$ cat src/rtl/rr_switch_arbiter_4port_pkg.sv
// rtl/rr_switch_arbiter_4port_pkg.sv - shared port codes and index constants for the 4-port switch allocator
package rr_switch_arbiter_4port_pkg;

    localparam logic [2:0] SW_STOP  = 3'b000;
    localparam logic [2:0] SW_X1    = 3'b001;
    localparam logic [2:0] SW_X2    = 3'b010;
    localparam logic [2:0] SW_Y1    = 3'b011;
    localparam logic [2:0] SW_LOCAL = 3'b100;

    localparam int P_X1    = 0;
    localparam int P_X2    = 1;
    localparam int P_Y     = 2;
    localparam int P_LOCAL = 3;
    localparam int N_PORTS = 4;

    function automatic logic port_legal(input logic [2:0] code);
        return (code >= SW_X1) && (code <= SW_LOCAL);
    endfunction

    // Port index i is encoded as i+1 on the select bus; 0 is reserved for SW_STOP.
    function automatic logic [2:0] port_code(input logic [1:0] idx);
        return {1'b0, idx} + 3'd1;
    endfunction

endpackage

$ cat src/rtl/rr_switch_arbiter_4port_rr_arbiter_4.sv
// rtl/rr_switch_arbiter_4port_rr_arbiter_4.sv - 4-way round-robin arbiter with registered rotating pointer
module rr_arbiter_4 (
    input  logic       clk,
    input  logic       rst_n,
    input  logic       en,
    input  logic [3:0] req,
    output logic [3:0] gnt
);

    logic [1:0] ptr_q;
    logic [1:0] ptr_d;
    logic [1:0] idx;
    logic       found;

    always_comb begin
        gnt   = '0;
        ptr_d = ptr_q;
        idx   = '0;
        found = 1'b0;
        if (en) begin
            for (int k = 0; k < 4; k++) begin
                idx = ptr_q + 2'(k);
                if (!found && req[idx]) begin
                    found    = 1'b1;
                    gnt[idx] = 1'b1;
                    ptr_d    = idx + 2'd1;
                end
            end
        end
    end

    always_ff @(posedge clk or negedge rst_n) begin
        if (!rst_n) begin
            ptr_q <= '0;
        end else begin
            ptr_q <= ptr_d;
        end
    end

endmodule

$ cat src/rtl/rr_switch_arbiter_4port.sv
// rtl/rr_switch_arbiter_4port.sv - per-output round-robin switch allocator for the 4-port mesh router
module rr_switch_arbiter_4port
    import rr_switch_arbiter_4port_pkg::*;
#(
    parameter int CNT_WIDTH = 16
) (
    input  logic                 clk,
    input  logic                 rst_n,
    input  logic                 en,
    input  logic [3:0]           req_valid,
    input  logic [2:0]           req_port_x1,
    input  logic [2:0]           req_port_x2,
    input  logic [2:0]           req_port_y,
    input  logic [2:0]           req_port_local,
    input  logic [3:0]           full_in,
    output logic [2:0]           out_sel_x1,
    output logic [2:0]           out_sel_x2,
    output logic [2:0]           out_sel_y,
    output logic [2:0]           out_sel_local,
    output logic [3:0]           out_valid,
    output logic [3:0]           in_adv,
    output logic [CNT_WIDTH-1:0] denied_cnt,
    output logic                 err_sticky
);

    logic [2:0]           req_port [N_PORTS];
    logic [3:0]           legal;
    logic [3:0]           cand     [N_PORTS];
    logic [3:0]           gnt      [N_PORTS];
    logic [3:0]           granted;
    logic                 denied;
    logic                 illegal_any;

    logic [2:0]           sel_q    [N_PORTS];
    logic [2:0]           sel_d    [N_PORTS];
    logic [3:0]           valid_q, valid_d;
    logic [CNT_WIDTH-1:0] cnt_q, cnt_d;
    logic                 err_q, err_d;

    assign req_port[P_X1]    = req_port_x1;
    assign req_port[P_X2]    = req_port_x2;
    assign req_port[P_Y]     = req_port_y;
    assign req_port[P_LOCAL] = req_port_local;

    always_comb begin
        legal       = '0;
        illegal_any = 1'b0;
        for (int i = 0; i < N_PORTS; i++) begin
            legal[i]    = req_valid[i] && port_legal(req_port[i]);
            illegal_any = illegal_any || (req_valid[i] && !port_legal(req_port[i]));
        end
        for (int o = 0; o < N_PORTS; o++) begin
            cand[o] = '0;
            for (int i = 0; i < N_PORTS; i++) begin
                cand[o][i] = legal[i] && (req_port[i] == port_code(2'(o)));
            end
        end
    end

    for (genvar o = 0; o < N_PORTS; o++) begin : g_arb
        rr_arbiter_4 u_arb (
            .clk   (clk),
            .rst_n (rst_n),
            .en    (en && !full_in[o]),
            .req   (cand[o]),
            .gnt   (gnt[o])
        );
    end

    // Each input targets a single output, so OR-ing the per-output grants is conflict free.
    always_comb begin
        granted = gnt[0] | gnt[1] | gnt[2] | gnt[3];
        denied  = |(legal & ~granted);
        in_adv  = en ? (~legal | granted) : 4'b0000;
    end

    always_comb begin
        valid_d = valid_q;
        for (int o = 0; o < N_PORTS; o++) begin
            sel_d[o] = sel_q[o];
            if (en && !full_in[o]) begin
                valid_d[o] = |gnt[o];
                sel_d[o]   = SW_STOP;
                for (int i = 0; i < N_PORTS; i++) begin
                    if (gnt[o][i]) begin
                        sel_d[o] = port_code(2'(i));
                    end
                end
            end
        end
        cnt_d = cnt_q;
        if (en && denied && (cnt_q != '1)) begin
            cnt_d = cnt_q + CNT_WIDTH'(1);
        end
        err_d = err_q || (en && illegal_any);
    end

    always_ff @(posedge clk or negedge rst_n) begin
        if (!rst_n) begin
            for (int o = 0; o < N_PORTS; o++) begin
                sel_q[o] <= SW_STOP;
            end
            valid_q <= '0;
            cnt_q   <= '0;
            err_q   <= 1'b0;
        end else begin
            for (int o = 0; o < N_PORTS; o++) begin
                sel_q[o] <= sel_d[o];
            end
            valid_q <= valid_d;
            cnt_q   <= cnt_d;
            err_q   <= err_d;
        end
    end

    assign out_sel_x1    = sel_q[P_X1];
    assign out_sel_x2    = sel_q[P_X2];
    assign out_sel_y     = sel_q[P_Y];
    assign out_sel_local = sel_q[P_LOCAL];
    assign out_valid     = valid_q;
    assign denied_cnt    = cnt_q;
    assign err_sticky    = err_q;

endmodule

$ cat config.mk
export PLATFORM = asap7
export DESIGN_NAME = rr_switch_arbiter_4port
export DESIGN_NICKNAME = d
export VERILOG_FILES = /design/src/rtl/rr_switch_arbiter_4port_pkg.sv /design/src/rtl/rr_switch_arbiter_4port_rr_arbiter_4.sv /design/src/rtl/rr_switch_arbiter_4port.sv
export SDC_FILE = /design/constraint.sdc
export NUM_CORES = 1
export LEC_CHECK = 0
export BUFFER_PORTS_ARGS = -buffer_cell BUFx2_ASAP7_75t_R
export CAP_MARGIN = 20
export CORE_MARGIN = 1
export CORE_UTILIZATION = 49
export CORNER = BC
export DETAILED_ROUTE_END_ITERATION = 8
export HOLD_SLACK_MARGIN = 15.0
export PLACE_DENSITY = 0.71
export REMOVE_ABC_BUFFERS = 1
export SETUP_SLACK_MARGIN = 40.0
export SLEW_MARGIN = 20
export SYNTH_ARGS = -nofsm -noshare
export SYNTH_HDL_FRONTEND = slang
export SYNTH_SLANG_ARGS = --single-unit
$ cat constraint.sdc
# times in ps, capacitances in fF
create_clock -name clk -period 568 [get_ports clk]
set_clock_uncertainty 5 [all_clocks]
set_input_delay 142 -clock clk [delete_from_list [all_inputs] [get_ports clk]]
set_output_delay 142 -clock clk [all_outputs]
set_load 2 [all_outputs]
==> impl_metrics.py, run 1 <==
metrics = {
    "drt": {
        "drtPass1Iterations": 4,
        "routed_wirelength_um": 1140,
        "post_drt_wl_per_cell_um": 1.85,
        "drc": 0,
        "drt_iter0_drc": 98,
        "vias": 4492,
        "via_per_inst": 7.28,
        "postRouteAntennaNets": 0,
    },
    "yosys": {
        "ys_async_sr_fraction_pct": 100,
        "yosys_warnings": 1,
        "synthCells": 454,
        "synth_seq_cells": 41,
        "ys_seq_area_share_pct": 28.4,
        "synth_top_area_share_pct": 28.4,
        "synth_area_leaders": "DFFASRHQNx1 (28%), INVx1 (5.5%), OA21x2 (5.2%)",
        "ys.flop_type": "DFFASRHQNx1",
        "yosys.area.top_type": "DFFASRHQNx1",
        "synth_cell_types": 41,
        "syn_avg_cell_area_sq_um": 0.121,
        "netlist_area_sq_um": 54.8,
    },
    "cts": {
        "clock_sinks": 41,
        "cts_resized": 0,
        "cts_tree": "done",
        "cts-root-buf": "BUFx2",
        "clk_latency_ps": 41,
        "numCtsBuffers": 5,
        "cts_setup_buffers": 0,
        "h-tree-depth": 2,
        "cts_hold_buf": 0,
        "cts_max_path_buffers": 2,
        "clk_pin_slew_ps": 29,
    },
    "die": {
        "core_sq_um": 108,
        "io_pins": 60,
        "die_area_sq_um": 158,
        "std_cell_rows": 38,
        "die_h_um": 12.6,
        "initial_core_util_pct": 50.7,
        "die_x_um": 12.6,
    },
    "layout": {
        "final_common_cell": "INVx1",
        "final_core_util_pct": 57.5,
        "regArea_sq_um": 15.5,
        "nets": 563,
        "diodes": 0,
        "multiInputGateArea_sq_um": 34.2,
        "layout_common_cells": "INVx1 (69), BUFx2 (64), DFFASRHQNx1 (41), TIEHIx1 (41), AO21x1 (31)",
        "fill_cells": 614,
        "layout-drive-gt1-share_pct": 31.4,
        "syn_to_final_growth_pct": 13.5,
    },
    "placement": {
        "dp_hpwl_um": 891,
        "gp_congestion": 0.554,
        "port_buffers": 59,
        "pre_cts_slack_ps": 79.9,
    },
    "sta": {
        "slew_headroom_pct": 57.2,
        "finalSetupViolations": 0,
        "clock.fmax_mhz": 2040,
        "final.min_clock_period_ps": 490,
        "setup_tns_ps": 0,
        "fin_ws_ps": 77.8,
        "drv_slew": 0,
        "fin_crit_sh_pct": 86.3,
        "rsz0062_at_grt": "false",
        "worstMarginPinSlew_ps": 137,
        "hold_viol": 0,
        "whs_ps": 33.5,
    },
    "global_routing": {
        "grtUsageTotal_pct": 8.63,
        "grt_pass1_wl_um": 1870,
        "grt_max_degree": 42,
        "grt-ovfl-total": 0,
        "grt_pass1_vias": 4079,
    },
    "setup_path": {
        "critical_path_class": "input pin to primary output",
        "critical_path.startpoint_type": "input pin",
        "worstPathRequired_ps": 421,
        "end_kind": "primary output",
        "arrival_ps": 343,
        "path_max_fanout": 11,
    },
    "job": {
        "cap_violations": 0,
    },
    "pwr": {
        "p_leak_nw": 36.3,
        "powerDensity_nw_per_um2": 9640,
        "peakVddDrop_uv": 4470,
    },
    "hold_path": {
        "min_path_type": "flip-flop to flip-flop",
    },
    "status": {
        "outcome": "finished clean",
    },
}
layout make-up:
class	count	area share, %
Multi-Input combinational cell	320	55.0
Inverter	72	5.14
Timing Repair Buffer	59	6.92
Sequential cell	41	25.0
Tie cell	41	2.88
Clock inverter	1	0.141
Tap cell	76	3.56
Clock buffer	7	1.34
synth_stat cells (2+ instances only):
library cell and n:
NAND3x1 3, BUFx3 3, AND3x2 2, AO21x1 31, OA211x2 9, BUFx2 13
OR4x1 16, INVx2 3, OA21x2 28, AO22x1 2, XNOR2x1 13, AND4x1 16
INVx1 69, NAND2x1 28, BUFx6f 4, OR2x2 7, AO221x1 4, OAI21x1 11
OR4x2 2, AOI22x1 3, AND5x1 8, OAI22x1 3, DFFASRHQNx1 41, XNOR2x2 8
AO32x1 12, AND4x2 9, AND2x2 27, AND3x1 19, OR3x1 23, NOR2x1 15
AOI21x1 12
worst max-delay path: stages:
cell and delay (ps):
BUFx2 16, INVx2 10, OR4x1 51, AO22x1 29, AO32x1 28, NAND2x1 14, NAND3x1 14, AND2x2 18
BUFx2 15
layer usage:
layer	track usage [%]	up-vias	routed length (um)
M2	21.1	2465	442
M4	2.07	24	123
M3	17.0	285	550
M6	0	0	0
M1	-	1718	-
M5	1.91	0	23
M7	0	-	0
cells by family (layout without fill, tap and decap cells):
group                  Yosys count  in the layout  share of synthesized area (%)
AND/OR/NAND/NOR                180            180                           32.1
AO/OA/AOI/OAI                  119            119                           23.8
buffers and inverters           92            139                           9.10
flip-flops                      41             41                           28.4
XOR/XNOR                        21             21                           6.49
other                            1             41                         0.0799
through the flow:
stage	instance area, sq um	std cells	power, W
after CTS	62.2	617	0.000601
after global routing	62.2	617	0.000623
after floorplan	54.7	474	0.000459
after global placement	61.3	609	0.000524
final	62.2	617	0.000599
after detailed placement	61.3	609	0.000528
power by group:
group	switching [W]	internal [W]	total [W]	leakage (nW)
combinational	0.000141	0.000156	0.000297	30.7
clock	0.0000379	0.0000370	0.0000749	0.739
sequential	0.0000683	0.000159	0.000227	4.89
total	0.000247	0.000352	0.000599	36.3
sequential cells by signal (all words and copies together), names as in the netlist:
| name | cells |
|---|---|
| denied_cnt | 16 |
| g_arb.u_arb.ptr_q | 8 |
| out_valid | 4 |
| out_sel_local | 3 |
| out_sel_x1 | 3 |
| out_sel_x2 | 3 |
| out_sel_y | 3 |
| err_sticky | 1 |
worst paths after layout:
check | startpoint | end | slack [ps] | cells past startpoint
max in group asynchronous | rst_n | g_arb[2].u_arb.ptr_q[1] | 413 | 1
max reg2reg | g_arb[2].u_arb.ptr_q[1] | denied_cnt[14] | 223 | 9
max | req_valid[3] | in_adv[2] | 78 | 9
min in group asynchronous | rst_n | denied_cnt[15] | 115 | 1
min reg2reg | err_sticky | err_sticky | 33 | 1
min | err_sticky | err_sticky | 33 | 1
Note: power is estimated with default switching activity, not from simulation.
==> run 2, diff against run 1 <==
--- a/config.mk
+++ b/config.mk
@@ -10,9 +10,10 @@
 export CORE_MARGIN = 1
 export CORE_UTILIZATION = 49
 export CORNER = BC
+export CTS_BUF_LIST = BUFx4_ASAP7_75t_R BUFx8_ASAP7_75t_R
 export DETAILED_ROUTE_END_ITERATION = 8
 export HOLD_SLACK_MARGIN = 15.0
-export PLACE_DENSITY = 0.71
+export PLACE_DENSITY = 0.74
 export REMOVE_ABC_BUFFERS = 1
 export SETUP_SLACK_MARGIN = 40.0
 export SLEW_MARGIN = 20
==> constraint.sdc (replaced) <==
# times in ps, capacitances in fF
create_clock -name clk -period 420 [get_ports clk]
set_clock_uncertainty 5 [all_clocks]
set_input_delay 105 -clock clk [delete_from_list [all_inputs] [get_ports clk]]
set_output_delay 105 -clock clk [all_outputs]
set_load 2 [all_outputs]
==> run 2 against run 1 <==
Net effect: first-iteration DRC count rose by 23%; core utilization is 5.0 points higher; count of clock-buffer cells in the layout fell by 2; non-clock buffer count grew 47; via count is 5.1% higher.
==> impl_metrics.py, run 2 (synthesis gave the netlist of run 1 again) <==
metrics = {
    "pwr": {
        "peakVddDrop_uv": 6140,
        "p_seq_share_pct": 33.8,
        "internal_power_w": 0.000486,
        "powerDensity_nw_per_um2": 12300,
        "p_sw_share_pct": 41.6,
        "p_leak_nw": 42.7,
        "power.switching_w": 0.000346,
        "pwr-share-comb_pct": 56.6,
        "pwr-share-clk_pct": 9.6,
        "power.total_w": 0.000832,
    },
    "die": {
        "die_area_sq_um": 158,
        "std_cell_rows": 38,
        "core_sq_um": 108,
        "initial_core_util_pct": 50.7,
        "die_x_um": 12.6,
        "io_pins": 60,
        "die_h_um": 12.6,
    },
    "global_routing": {
        "grt_pass1_wl_um": 2010,
        "grt-ovfl-total": 0,
        "grtUsageTotal_pct": 9.26,
        "grt_pass1_vias": 4273,
        "grt_max_degree": 42,
    },
    "cts": {
        "cts-root-buf": "BUFx4",
        "cts_max_path_buffers": 2,
        "clk_pin_slew_ps": 18,
        "clk_latency_ps": 43,
        "clock_sinks": 41,
        "h-tree-depth": 2,
        "cts_hold_buf": 0,
        "cts_tree": "done",
        "numCtsBuffers": 5,
    },
    "status": {
        "outcome": "finished clean",
    },
    "layout": {
        "multiInputGateArea_sq_um": 34.9,
        "layout_common_cells": "INVx1 (57), BUFx3 (55), BUFx2 (43)",
        "diodes": 0,
        "largest_register_ffs": 16,
        "layout-drive-gt1-share_pct": 42.2,
        "regArea_sq_um": 15.5,
        "nets": 610,
        "syn_to_final_growth_pct": 23.4,
        "final_common_cell": "INVx1",
        "fill_cells": 636,
    },
    "drt": {
        "drt_iter0_drc": 121,
        "wl_m3_um": 606,
        "drc": 0,
        "post_drt_wl_per_cell_um": 1.87,
        "vias": 4722,
        "drtPass1Iterations": 4,
        "routed_wirelength_um": 1240,
        "wl_m4_um": 148,
        "postRouteAntennaNets": 0,
        "routedLengthm2_um": 462,
        "highest_layer": "M5",
        "via_per_inst": 7.12,
    },
    "setup_path": {
        "critical_path_class": "input pin to primary output",
        "path_common_cell": "BUFx3",
        "arrival_ps": 268,
        "worst_path_largest_cell_delay_ps": 34,
        "cp_cell_sequence": "BUFx3, INVx2, OR4x1, AO22x1, AO32x1, NAND2x1, NAND3x1, AND2x2, BUFx3",
        "path_depth": 9,
        "critical_path.startpoint_type": "input pin",
        "rr_worst_depth": 9,
        "worstPathRequired_ps": 310,
        "critical_path_buf_inv_count": 3,
        "cpLargestDelayFamily": "simple AND/OR/NAND/NOR gates",
        "end_kind": "primary output",
        "path_max_fanout": 5,
        "slowest_stage": "OR4x1",
    },
    "sta": {
        "setup_tns_ps": 0,
        "worstMarginPinSlew_ps": 138,
        "slew_headroom_pct": 57.0,
        "rsz0062_at_grt": "true",
        "finalSetupViolations": 0,
        "hold_viol": 0,
        "fin_crit_sh_pct": 90.0,
        "drv_slew": 0,
        "final.min_clock_period_ps": 378,
        "clock.fmax_mhz": 2650,
    },
    "hold_path": {
        "min_path_type": "flip-flop to flip-flop",
        "holdPathStages": 1,
    },
    "placement": {
        "gp_congestion": 0.561,
        "port_buffers": 59,
        "dp_hpwl_um": 933,
    },
    "job": {
        "cap_violations": 0,
    },
}
[run 2: cell count changes in the layout (fill, tap and decap cells not counted), moves of 9 or more]
cell / delta
AND4x1: -10
AND4x2: +10
BUFx2: -21
BUFx3: +55
INVx1: -12
INVx2: +9
[run 2: metrics by stage]
step / hold WS, ps / setup WS [ps] / utilization [%] / cell area (sq um) / std cells
6_report: 33.1 / 42.0 / 62.6 / 67.6 / 663
3_5_place_dp: 33.5 / 17.3 / 57.7 / 62.4 / 621
3_3_place_gp: 32.9 / 20.5 / 57.7 / 62.4 / 621
2_1_floorplan: 30.9 / 51.0 / - / 54.7 / 474
4_1_cts: 33.4 / 38.7 / 60.6 / 65.5 / 646
5_1_grt: 34.2 / 39.4 / 62.6 / 67.6 / 663
[run 2: area by class of cell]
| class | count | area share, % |
|---|---|---|
| Tap cell | 76 | 3.28 |
| Clock buffer | 5 | 0.755 |
| Tie cell | 41 | 2.65 |
| Sequential cell | 41 | 23.0 |
| Timing Repair Buffer | 106 | 13.4 |
| Inverter | 72 | 5.09 |
| Multi-Input combinational cell | 320 | 51.6 |
| Clock inverter | 2 | 0.194 |
[run 2: worst paths after layout]
check / from / to / slack [ps]
setup reg to reg: denied_cnt[1] / denied_cnt[5] / 102
hold reg to reg: out_sel_x1[2] / out_sel_x1[2] / 33
hold / removal: out_sel_x1[2] / out_sel_x1[2] / 33
max in group asynchronous: rst_n / g_arb[0].u_arb.ptr_q[1] / 303
min in group asynchronous: rst_n / denied_cnt[15] / 78
setup / recovery: req_port_local[1] / in_adv[2] / 42
[run 2: per-layer routing]
layer,vias to the layer above,global-route usage (%)
M6,0,0
M3,337,18.1
M4,29,2.71
M5,0,1.78
M1,1813,-
M7,-,0
M2,2543,22.5
[run 2: power by group through the flow]
| stage | Sequential, W | Clock (W) | Combinational (W) |
|---|---|---|---|
| after floorplan | 0.000300 | 0 | 0.000321 |
| after global placement | 0.000290 | 0 | 0.000433 |
| after detailed placement | 0.000291 | 0 | 0.000437 |
| after CTS | 0.000287 | 0.0000813 | 0.000445 |
| after global routing | 0.000286 | 0.0000845 | 0.000489 |
| final | 0.000281 | 0.0000800 | 0.000470 |
[run 2: repair_timing]
action	in CTS	in global routing
setup buffers	18	17
setup endpoints to repair	4	4
resized for setup	35	28
pin swaps	22	30
